## src/rtl/hazard_fwd_ctrl.sv

```systemverilog
`default_nettype none
// ============================================================================
// Module   : hazard_fwd_ctrl
// Purpose  : RAW hazard detection, load-use stall and EX operand forwarding
//            select for an in-order pipeline, with a saturating stall counter.
// Revision : 1.0
// ============================================================================
module hazard_fwd_ctrl #(
    parameter int AW     = 5,
    parameter int NSRC   = 2,
    parameter int FWD_EN = 1,
    parameter int CNT_W  = 16
) (
    input  logic                 clk,
    input  logic                 reset,
    input  logic                 id_valid,
    input  logic [NSRC*AW-1:0]   id_rs,
    input  logic [NSRC-1:0]      id_rs_used,
    input  logic [AW-1:0]        ex_rd,
    input  logic                 ex_regwrite,
    input  logic                 ex_memread,
    input  logic [AW-1:0]        mem_rd,
    input  logic                 mem_regwrite,
    input  logic                 flush,
    output logic                 stall,
    output logic [2*NSRC-1:0]    fwd_sel,
    output logic [CNT_W-1:0]     stall_cnt
);

    localparam logic             c_fwd     = (FWD_EN != 0);
    localparam logic [CNT_W-1:0] c_cnt_max = '1;

    logic [NSRC-1:0]   w_match_ex;
    logic [NSRC-1:0]   w_match_mem;
    logic              w_hazard;
    logic              w_bubble;
    logic [2*NSRC-1:0] fwd_sel_d;
    logic [2*NSRC-1:0] fwd_sel_q;
    logic [CNT_W-1:0]  stall_cnt_d;
    logic [CNT_W-1:0]  stall_cnt_q;

    // A bubble goes into EX whenever ID is held or killed, so nothing forwards.
    assign w_bubble = stall | flush;

    generate
        for (genvar k = 0; k < NSRC; k++) begin : g_src
            logic [AW-1:0] w_rs;
            logic          w_live;
            logic          w_ex_alu;

            assign w_rs           = id_rs[k*AW +: AW];
            assign w_live         = id_valid & id_rs_used[k] & (w_rs != '0);
            assign w_match_ex[k]  = w_live & ex_regwrite  & (w_rs == ex_rd);
            assign w_match_mem[k] = w_live & mem_regwrite & (w_rs == mem_rd);
            assign w_ex_alu       = w_match_ex[k] & ~ex_memread;

            // EX producer wins over the older MEM producer.
            assign fwd_sel_d[2*k+1] = c_fwd & ~w_bubble & w_ex_alu;
            assign fwd_sel_d[2*k]   = c_fwd & ~w_bubble & ~w_ex_alu & w_match_mem[k];
        end
    endgenerate

    assign w_hazard = c_fwd ? ((|w_match_ex) & ex_memread)
                            : (|(w_match_ex | w_match_mem));

    assign stall = w_hazard & ~flush & ~reset;

    assign stall_cnt_d = (stall && (stall_cnt_q != c_cnt_max))
                       ? stall_cnt_q + CNT_W'(1) : stall_cnt_q;

    always_ff @(posedge clk) begin
        if (reset) begin
            fwd_sel_q   <= '0;
            stall_cnt_q <= '0;
        end else begin
            fwd_sel_q   <= fwd_sel_d;
            stall_cnt_q <= stall_cnt_d;
        end
    end

    assign fwd_sel   = fwd_sel_q;
    assign stall_cnt = stall_cnt_q;

endmodule
`default_nettype wire

```

## config.mk

```make
export PLATFORM = ihp-sg13g2
export DESIGN_NAME = hazard_fwd_ctrl
export DESIGN_NICKNAME = d
export VERILOG_FILES = /design/src/rtl/hazard_fwd_ctrl.sv
export SDC_FILE = /design/constraint.sdc
export NUM_CORES = 1
export LEC_CHECK = 0
export BUFFER_PORTS_ARGS = -buffer_cell sg13g2_buf_1
export CAP_MARGIN = 20
export CORE_AREA = 18 18 96 99
export CTS_CLUSTER_SIZE = 4
export DETAILED_ROUTE_END_ITERATION = 8
export DIE_AREA = 0 0 114 117
export GPL_ROUTABILITY_DRIVEN = 0
export GPL_TIMING_DRIVEN = 0
export PLACE_DENSITY = 0.83
export SYNTH_ARGS = -nofsm -noshare
export SYNTH_HDL_FRONTEND = slang
export SYNTH_SLANG_ARGS = --single-unit
```

## constraint.sdc

```tcl
create_clock -name clk -period 1.1 [get_ports clk]
set_clock_uncertainty 0.15 [all_clocks]
set_input_delay 0.11 -clock clk [delete_from_list [all_inputs] [get_ports clk]]
set_output_delay 0.11 -clock clk [all_outputs]
set_load 0.1 [all_outputs]
```

==> results of run 1 <==
==> stage by stage <==
| step | hold WS, ns | power (mW) | util, % | setup TNS [ns] | setup slack, ns |
|---|---|---|---|---|---|
| floorplan | 0.0624 | 1.07 | - | -5.33 | -0.339 |
| global placement | 0.133 | 1.12 | 51.7 | -5.87 | -0.466 |
| detailed placement | 0.135 | 1.12 | 52.3 | -8.31 | -0.569 |
| CTS | 0.00214 | 1.49 | 60.1 | -3.14 | -0.198 |
| global route | 0.0364 | 1.57 | 63.8 | -4.33 | -0.305 |
| finish | 0.0311 | 1.52 | 63.8 | -3.40 | -0.249 |
==> what timing repair did <==
| action | in CTS | in global routing |
|---|---|---|
| resized for setup | 28 | 29 |
| hold buffers | 1 | 0 |
| setup buffers | 31 | 7 |
| hold endpoints to repair | 2 | 0 |
| pin swaps | 17 | 22 |
| endpoints found under the setup margin | 19 | 20 |
==> sequential cells by signal, summed over array words and instances (netlist names) <==
signal and flops:
fwd_sel 4, stall_cnt 16
==> worst reg2reg max path: cells and delay by family, from the launching register on <==
kind / cells / stage delay (ns)
AO/OA/AOI/OAI: 1 / 0.07
AND/OR/NAND/NOR: 4 / 0.61
buffers and inverters: 2 / 0.18
flip-flops: 1 / 0.19
==> worst max path at each step <==
stage                             from      endpoint  slack (ns)  depth (start not counted)
after floorplan           stall_cnt[5]  stall_cnt[9]       -0.34                          6
after global placement           reset         stall       -0.47                          6
after detailed placement         reset         stall       -0.57                          7
after CTS                 stall_cnt[2]  stall_cnt[9]       -0.20                          8
after global routing             reset         stall       -0.30                          7
final                            reset         stall       -0.25                          7
==> routing by layer <==
layer,vias up,routed length [um]
Metal3,74,2690
Metal4,0,434
Metal5,-,0
Metal1,848,-
Metal2,782,3930
==> cells by family (layout without fill, tap and decap cells) <==
kind of cell	Yosys count	count (layout)	share of synthesized area, %
AO/OA/AOI/OAI	24	24	8.92
XOR/XNOR	18	18	9.88
buffers and inverters	17	115	6.38
flip-flops	20	20	37.0
multiplexers	6	6	4.12
other	1	20	0.274
AND/OR/NAND/NOR	83	83	33.4
==> layout make-up <==
class,instances,area (sq um),share of cell area (%)
multi-input cells,131,1560,39.5
flip-flops and latches,20,1010,25.6
repair buffers,92,974,24.7
tie cells,20,145,3.68
plain buffers,6,114,2.90
clock buffers,7,87.1,2.21
inverters,10,54.4,1.38
==> power breakdown <==
| group | total, mW | internal [mW] | switching (mW) |
|---|---|---|---|
| Clock | 0.350 | 0.187 | 0.162 |
| Combinational | 0.184 | 0.0933 | 0.0908 |
| Sequential | 0.984 | 0.984 | 0.0000482 |
| Total | 1.52 | 1.26 | 0.253 |
==> cell usage in the layout (no fill, tap or decap) <==
cell type / count
nor3_1: 2
or4_1: 1
or3_1: 7
nand3b_1: 3
nand2_1: 6
inv_1: 10
buf_16: 2
a21oi_2: 2
nor2_1: 10
nand2_2: 1
nor2b_2: 1
buf_4: 12
a21oi_1: 8
dfrbpq_1: 5
mux2_1: 6
xor2_1: 12
and2_1: 2
nand3_1: 14
dlygate4sd3_1: 1
nor4_2: 8
and4_1: 4
and3_1: 1
a22oi_1: 1
buf_8: 13
o21ai_1: 10
nor4_1: 2
xnor2_1: 6
nand4_1: 9
dfrbpq_2: 15
nor2_2: 1
nor3_2: 3
a221oi_1: 3
buf_1: 61
tiehi: 20
nor2b_1: 4
or2_1: 4
buf_2: 16
==> results.sh, run 1 <==
export IMPL_hold_viol_final=0
export IMPL_finalSetupViolCount=19
export IMPL_post_drt_via_cell_ratio=5.96
export IMPL_hold_start="ex_memread"
export IMPL_syn_inst=169
export IMPL_synth_seq_cells=20
export IMPL_num_nets_final=315
export IMPL_setup_worst_path_class="primary input to output pin"
export IMPL_grt_pass1_wl_um=10200
export IMPL_insertion_delay_of_the_later_clocked_pin_in_the_worst_skew_pair_ns=0.19
export IMPL_instances_no_fill=286
export IMPL_finalWirelength_um=7050
export IMPL_syn_area_sq_mm=0.00265
export IMPL_period_needed_ns=1.35
export IMPL_critical_path_most_common_cell="buf_1"
export IMPL_busiest_layer="Metal2"
export IMPL_drv_fanout=0
export IMPL_synth_commonest_cells="dfrbpq_1, nand3_1, xor2_1"
export IMPL_dp_final_hpwl_um=4800
export IMPL_instance_count_after_placement_with_tap_cells_included=242
export IMPL_worst_path_buf_inv=4
export IMPL_io_buffers=49
export IMPL_cts_buffers=5
export IMPL_drt_first_iter_violations=119
export IMPL_route_antenna_remaining_nets=0
export IMPL_grtUsagemetal3_pct=9.56
export IMPL_slew_limit_headroom_pct=83.0
export IMPL_seq_total_area_yosys_pct=37.0
export IMPL_global_route_overflow_total=0
export IMPL_cts_tree="done"
export IMPL_ir_worst_vdd_v=0.00358
export IMPL_max_cap_viol_count=0
export IMPL_syn_mean_instance_area_sq_um=15.7
export IMPL_worst_r2r_startpoint="stall_cnt[4]"
export IMPL_maxClockFrequency_mhz=741
export IMPL_fillers=299
export IMPL_yosys_warnings=1
export IMPL_cp_end_kind="output pin"
export IMPL_boundaryPins=50
export IMPL_placeableCoreArea_sq_mm=0.00617
export IMPL_critical_path_peak_fanout=8
export IMPL_start_util_pct=42.9
export IMPL_antennaDiodeCount=0
export IMPL_floorplan_die_area_sq_mm=0.0133
export IMPL_cts_root_buf="buf_4"
export IMPL_top_cell_type_by_total_area_after_synthesis="dfrbpq_1"
export IMPL_critPathMaxStageDelay_ns=0.18
export IMPL_cp_top_delay_family="buffers and inverters"
export IMPL_placedInstanceArea_sq_mm=0.00323
export IMPL_synth_main_ff_cell="dfrbpq_1"
export IMPL_placement_rows=21
export IMPL_hold_path_endpoint="fwd_sel[3]"
export IMPL_design_area_sq_mm=0.00394
export IMPL_maximum_number_of_pins_on_one_net_before_global_route_repair=9
export IMPL_worstPathArrival_ns=1.09
export IMPL_worstMarginPinSlew_ns=0.425
export IMPL_rsz_0062_raised_after_global_routing="yes"
export IMPL_final_period_utilization_pct=123
export IMPL_layout_area_overhead_vs_synth_pct=49.0
export IMPL_cts_htree_levels=2
export IMPL_holdPathStages=3
export IMPL_yosys_top_cells_area="dfrbpq_1, xor2_1, nand3_1"
export IMPL_critPathLaunchType="primary input"
export IMPL_route_vias_total=1704
export IMPL_crit_reg2reg_capture="stall_cnt[11]"
export IMPL_die_h_um=117
export IMPL_grt_pass1_vias=1567
export IMPL_failed_checks="setup timing"
export IMPL_synth_cell_types=32
export IMPL_chipWidth_um=114
export IMPL_synth_most_common_cell="dfrbpq_1"
export IMPL_route_detailed_wl_per_inst_um=24.7
export IMPL_track_usage_pct=6.82
export IMPL_slowest_stage="nor2b_2"
export IMPL_rrSetupSlack_ns=-0.23
export IMPL_number_of_antenna_violations_at_the_first_check_in_global_routing=0
export IMPL_grt_util_metal2_pct=18.4
export IMPL_reg2reg_depth=7
export IMPL_clkSlewWorstSetupHoldPaths_ns=0.04
export IMPL_tapCellCount=0
export IMPL_finalMaxSlewViolations=0
export IMPL_outcome="finished with violations"
export IMPL_final_layout_size_suffix_gt1_share_pct=25.9
export IMPL_cts_sinks=20
export IMPL_drt_pass1_iterations=4
export IMPL_clockBufferDepth=2
export IMPL_cp_data_required_time_ns=0.84
export IMPL_grt_util_metal4_pct=0.208
export IMPL_drt_drc_violations_left=0
export IMPL_areal_power_density_over_the_cells_mw_per_mm2=385
export IMPL_finalWorstSetupSlack_ns=-0.249
export IMPL_synth_largest_type_area_fraction_pct=37.0
export IMPL_cellLeakagePower_nw=169
export IMPL_timing_critical_path_cells="buf_1 > or2_1 > nor2_2 > buf_1 > buf_2 > nor2b_2 > buf_8"
export IMPL_min_delay_path_class="primary input to flip-flop"
Note: power is estimated with default switching activity, not from simulation.
==> inputs of run 2 (changes only) <==
--- a/config.mk
+++ b/config.mk
@@ -14,6 +14,7 @@
 export GPL_ROUTABILITY_DRIVEN = 0
 export GPL_TIMING_DRIVEN = 0
 export PLACE_DENSITY = 0.83
+export REMOVE_ABC_BUFFERS = 1
 export SYNTH_ARGS = -nofsm -noshare
 export SYNTH_HDL_FRONTEND = slang
 export SYNTH_SLANG_ARGS = --single-unit
==> results.sh, run 2 (same netlist as run 1, synthesis figures left out) <==
export IMPL_final_layout_size_suffix_gt1_share_pct=24.3
export IMPL_metal4_wirelength_um=568
export IMPL_failed_checks="setup timing"
export IMPL_min_delay_path_class="primary input to flip-flop"
export IMPL_final_period_utilization_pct=123
export IMPL_design_area_sq_mm=0.00404
export IMPL_grt_pass1_vias=1573
export IMPL_area_taken_by_flip_flops_and_latches_sq_um=994
export IMPL_areal_power_density_over_the_cells_mw_per_mm2=375
export IMPL_wl_metal2_um=3980
export IMPL_setup_worst_path_class="flip-flop to flip-flop"
export IMPL_setup_tns_final_ns=-3.46
export IMPL_instances_no_fill=292
export IMPL_cp_end_kind="flip-flop"
export IMPL_tapCellCount=0
export IMPL_antennaDiodeCount=0
export IMPL_drt_pass1_iterations=4
export IMPL_start_util_pct=42.9
export IMPL_critical_path_peak_fanout=4
export IMPL_clkSlewWorstSetupHoldPaths_ns=0.04
export IMPL_drt_first_iter_violations=184
export IMPL_route_metal3_wl_um=2580
export IMPL_outcome="finished with violations"
export IMPL_route_detailed_wl_per_inst_um=24.4
export IMPL_cts_tree="done"
export IMPL_drt_drc_violations_left=0
export IMPL_number_of_antenna_violations_at_the_first_check_in_global_routing=0
export IMPL_fillers=295
export IMPL_finalWirelength_um=7130
export IMPL_clockBufferDepth=2
export IMPL_route_antenna_remaining_nets=0
export IMPL_placement_rows=21
export IMPL_cts_buffers=5
export IMPL_num_nets_final=323
export IMPL_finalWorstSetupSlack_ns=-0.251
export IMPL_hold_viol_final=0
export IMPL_commonest_non_fill_non_tap_cell_in_the_layout="buf_1"
export IMPL_maxClockFrequency_mhz=740
export IMPL_rrSetupSlack_ns=-0.25
export IMPL_max_cap_viol_count=0
export IMPL_maximum_number_of_pins_on_one_net_before_global_route_repair=9
export IMPL_cellLeakagePower_nw=166
export IMPL_combined_area_of_the_multi_input_logic_cells_sq_mm=0.00157
export IMPL_route_vias_total=1663
export IMPL_dp_final_hpwl_um=4550
export IMPL_final_cell_mix="buf_1, buf_2, tiehi"
export IMPL_die_h_um=117
export IMPL_boundaryPins=50
export IMPL_finalMaxSlewViolations=0
export IMPL_instance_count_after_placement_with_tap_cells_included=240
export IMPL_largest_register_ff_count=16
export IMPL_cp_data_required_time_ns=1.01
export IMPL_worstMarginPinSlew_ns=0.429
export IMPL_finalSetupViolCount=20
export IMPL_global_route_overflow_total=0
export IMPL_chipWidth_um=114
export IMPL_drv_fanout=0
export IMPL_top_layer_used="Metal4"
export IMPL_grt_pass1_wl_um=10200
export IMPL_placedInstanceArea_sq_mm=0.00310
export IMPL_rsz_0062_raised_after_global_routing="yes"
export IMPL_insertion_delay_of_the_later_clocked_pin_in_the_worst_skew_pair_ns=0.19
export IMPL_layout_area_overhead_vs_synth_pct=52.7
export IMPL_cts_htree_levels=2
export IMPL_floorplan_die_area_sq_mm=0.0133
export IMPL_cts_root_buf="buf_4"
export IMPL_final_util_pct=65.5
export IMPL_post_drt_via_cell_ratio=5.70
export IMPL_track_usage_pct=6.87
export IMPL_slew_limit_headroom_pct=82.9
export IMPL_period_needed_ns=1.35
export IMPL_placeableCoreArea_sq_mm=0.00617
export IMPL_ir_worst_vdd_v=0.00498
export IMPL_fin_total_pwr_mw=1.52
export IMPL_critPathLaunchType="flip-flop"
export IMPL_io_buffers=49
export IMPL_worstPathArrival_ns=1.26
export IMPL_cts_sinks=20
==> run 2: cell count changes in the layout (fill, tap and decap cells not counted), sizes merged <==
| cell | change |
|---|---|
| buf | +5 |
| dlygate4sd3 | +1 |
==> run 2: worst max-delay path, stage by stage, from the launching register on <==
cell and delay (ns):
dfrbpq_2 0.20, nand4_1 0.13, buf_4 0.12, or4_1 0.22, buf_8 0.09, buf_2 0.07
nand4_1 0.07, o21ai_1 0.08, a21oi_1 0.09
==> run 2: cell type report <==
type	instances	area share (%)
inverter	10	1.35
multi-input combinational	131	39.0
sequential	20	24.6
clock buffer	5	1.80
tie	20	3.59
timing repair buffer	106	29.7
==> run 2: timing repair <==
item | CTS | global route
pin swaps | 26 | 30
endpoints found under the setup margin | 19 | 27
hold buffers | 2 | 0
setup buffers | 38 | 16
resized for setup | 53 | 29
hold endpoints to repair | 4 | 0
==> run 2: worst paths after layout <==
| kind | endpoint | cells past startpoint | start |
|---|---|---|---|
| hold / removal | fwd_sel[2] | 3 | flush |
| hold reg to reg | stall_cnt[14] | 2 | stall_cnt[14] |
| setup reg to reg | stall_cnt[12] | 8 | stall_cnt[7] |
| setup / recovery | stall_cnt[12] | 8 | stall_cnt[7] |
==> run 2: metrics by stage <==
| step | setup slack (ns) | hold slack [ns] |
|---|---|---|
| global route | -0.361 | 0.0305 |
| detailed placement | -0.657 | 0.132 |
| CTS | -0.195 | 0.0107 |
| floorplan | -1.11 | 0.0127 |
| finish | -0.251 | 0.0376 |
| global placement | -1.08 | 0.131 |
==> run 2: metal layers <==
metal	GRT usage (%)	up-vias
Metal4	0.139	0
Metal5	0	-
Metal1	-	857
Metal2	19.2	716
Metal3	9.11	90
==> run 2: where the power goes <==
group          total (mW)  switching, mW  internal [mW]
Clock               0.327          0.160          0.167
Sequential          0.983      0.0000403          0.983
Combinational       0.205         0.0921          0.113
Total                1.52          0.252           1.26
==> inputs of run 3 (changes only) <==
--- a/config.mk
+++ b/config.mk
@@ -13,7 +13,7 @@
 export DIE_AREA = 0 0 114 117
 export GPL_ROUTABILITY_DRIVEN = 0
 export GPL_TIMING_DRIVEN = 0
-export PLACE_DENSITY = 0.83
+export PLACE_DENSITY = 0.81
 export REMOVE_ABC_BUFFERS = 1
 export SYNTH_ARGS = -nofsm -noshare
 export SYNTH_HDL_FRONTEND = slang
==> constraint.sdc (replaced) <==
create_clock -name clk -period 1.45 [get_ports clk]
set_clock_uncertainty 0.15 [all_clocks]
set_input_delay 0.145 -clock clk [delete_from_list [all_inputs] [get_ports clk]]
set_output_delay 0.145 -clock clk [all_outputs]
set_load 0.1 [all_outputs]
==> results.sh, run 3 (same netlist as run 1, synthesis figures left out) <==
export IMPL_outcome="finished with violations"
export IMPL_failed_checks="setup timing"
export IMPL_boundaryPins=50
export IMPL_cts_buffers=5
export IMPL_finalMaxSlewViolations=0
export IMPL_hold_start="flush"
export IMPL_finalSetupViolCount=1
export IMPL_critPathMaxStageDelay_ns=0.20
export IMPL_track_usage_pct=5.83
export IMPL_slowest_stage="a221oi_1"
export IMPL_clockBufferDepth=2
export IMPL_maximum_number_of_pins_on_one_net_before_global_route_repair=9
export IMPL_finalWirelength_um=5650
export IMPL_post_drt_via_cell_ratio=5.61
export IMPL_setup_tns_final_ns=-0.00665
export IMPL_final_util_pct=54.6
export IMPL_areal_power_density_over_the_cells_mw_per_mm2=325
export IMPL_critical_path_peak_fanout=8
export IMPL_layout_area_overhead_vs_synth_pct=27.4
export IMPL_worstMarginPinSlew_ns=0.434
export IMPL_crit_reg2reg_capture="stall_cnt[1]"
export IMPL_floorplan_die_area_sq_mm=0.0133
export IMPL_period_needed_ns=1.46
export IMPL_route_detailed_wl_per_inst_um=21.9
export IMPL_start_util_pct=42.9
export IMPL_cp_end_kind="output pin"
export IMPL_rrSetupSlack_ns=0.07
export IMPL_cts_tree="done"
export IMPL_critPathLaunchType="primary input"
export IMPL_cellLeakagePower_nw=182
export IMPL_tapCellCount=0
export IMPL_dp_final_hpwl_um=4590
export IMPL_drt_pass1_iterations=4
export IMPL_chipWidth_um=114
export IMPL_num_nets_final=289
export IMPL_global_route_overflow_total=0
export IMPL_setup_worst_path_class="primary input to output pin"
export IMPL_route_metal3_wl_um=2350
export IMPL_worst_r2r_startpoint="stall_cnt[0]"
export IMPL_clkSlewWorstSetupHoldPaths_ns=0.04
export IMPL_fillers=373
export IMPL_fin_total_pwr_mw=1.10
export IMPL_timing_critical_path_cells="buf_1 > or2_1 > a221oi_1 > a22oi_1 > buf_2 > buf_4 > nor2b_2 > buf_8"
export IMPL_holdPathStages=3
export IMPL_largest_register_ff_count=16
export IMPL_drv_fanout=0
export IMPL_max_cap_viol_count=0
export IMPL_grt_pass1_vias=1449
export IMPL_final_layout_size_suffix_gt1_share_pct=10.1
export IMPL_cp_data_required_time_ns=1.15
export IMPL_wl_metal2_um=3170
export IMPL_rsz_0062_raised_after_global_routing="yes"
export IMPL_finalWorstSetupSlack_ns=-0.00665
export IMPL_cts_root_buf="buf_4"
export IMPL_final_cell_mix="buf_1, dfrbpq_1, tiehi"
export IMPL_commonest_non_fill_non_tap_cell_in_the_layout="buf_1"
export IMPL_reg2reg_depth=7
export IMPL_min_delay_path_class="primary input to flip-flop"
export IMPL_final_period_utilization_pct=100
export IMPL_maxClockFrequency_mhz=687
export IMPL_cts_sinks=20
export IMPL_worstPathArrival_ns=1.16
export IMPL_placeableCoreArea_sq_mm=0.00617
export IMPL_cts_htree_levels=2
export IMPL_ir_worst_vdd_v=0.00462
export IMPL_drt_first_iter_violations=147
export IMPL_grt_pass1_wl_um=8820
export IMPL_slew_limit_headroom_pct=82.7
export IMPL_route_antenna_remaining_nets=0
export IMPL_placement_rows=21
export IMPL_metal4_wirelength_um=131
export IMPL_critical_path_startpoint="id_rs[2]"
export IMPL_io_buffers=49
export IMPL_insertion_delay_of_the_later_clocked_pin_in_the_worst_skew_pair_ns=0.19
export IMPL_number_of_antenna_violations_at_the_first_check_in_global_routing=0
export IMPL_hold_viol_final=0
export IMPL_antennaDiodeCount=0
export IMPL_route_vias_total=1448
export IMPL_drt_drc_violations_left=0
export IMPL_die_h_um=117
export IMPL_hold_path_endpoint="fwd_sel[1]"
==> run 3: cell count changes in the layout (fill, tap and decap cells not counted) <==
cell / before / now
dfrbpq_2: 8 / 0
nor4_2: 10 / 7
a21oi_1: 9 / 10
nor4_1: 0 / 3
buf_2: 20 / 3
buf_8: 11 / 1
dlygate4sd3_1: 2 / 1
buf_16: 4 / 0
dfrbpq_1: 12 / 20
buf_4: 11 / 9
a21oi_2: 1 / 0
==> run 3: worst max-delay path, delay by kind of cell <==
kind | cells | cell delay [ns]
buffers and inverters | 4 | 0.45
AND/OR/NAND/NOR | 2 | 0.24
AO/OA/AOI/OAI | 2 | 0.32
==> run 3: area by class of cell <==
type / instances / area, sq um / share of cell area (%)
Clock buffer: 5 / 72.6 / 2.15
Inverter: 10 / 54.4 / 1.61
Multi-Input combinational cell: 131 / 1540 / 45.6
Sequential cell: 20 / 980 / 29.1
Tie cell: 20 / 145 / 4.31
Timing Repair Buffer: 72 / 582 / 17.3
==> run 3: routing by layer <==
layer   vias to the layer above  track usage, %  share of wire [%]
Metal3                       29            8.39                 42
Metal2                      627            15.6                 56
Metal4                        0               0                2.3
Metal1                      792               -                  -
Metal5                        -               0                  0
==> run 3: worst max path at each step <==
stage | end | slack [ns] | depth (start not counted)
3_5_place_dp | stall | -0.38 | 8
4_1_cts | stall_cnt[7] | 0.0004 | 5
3_3_place_gp | stall | -0.80 | 6
5_1_grt | stall | -0.08 | 8
6_report | stall | -0.007 | 8
2_1_floorplan | stall_cnt[13] | -0.79 | 5
==> run 3: stage by stage <==
| stage | setup slack (ns) | instances | hold WS [ns] | cell area, sq um |
|---|---|---|---|---|
| after floorplan | -0.791 | 181 | 0.0477 | 2670 |
| after global placement | -0.802 | 230 | 0.171 | 3020 |
| after detailed placement | -0.379 | 240 | 0.180 | 3100 |
| after CTS | 0.000362 | 248 | 0.0215 | 3240 |
| after global routing | -0.0760 | 258 | 0.0492 | 3370 |
| final | -0.00665 | 258 | 0.0320 | 3370 |
==> run 3: where the power goes <==
part	internal [mW]	switching, mW
combinational	0.0440	0.0634
clock	0.127	0.117
sequential	0.745	0.0000580
total	0.915	0.181
==> run 3: repair_timing <==
action                                  4_1_cts  5_1_grt
endpoints found under the hold margin         2        0
gates cloned                                  0        0
setup buffers                                 2       10
hold buffers                                  1        0
pin swaps                                     3        8
gates resized for setup                      10        5
endpoints found under the setup margin        4       16
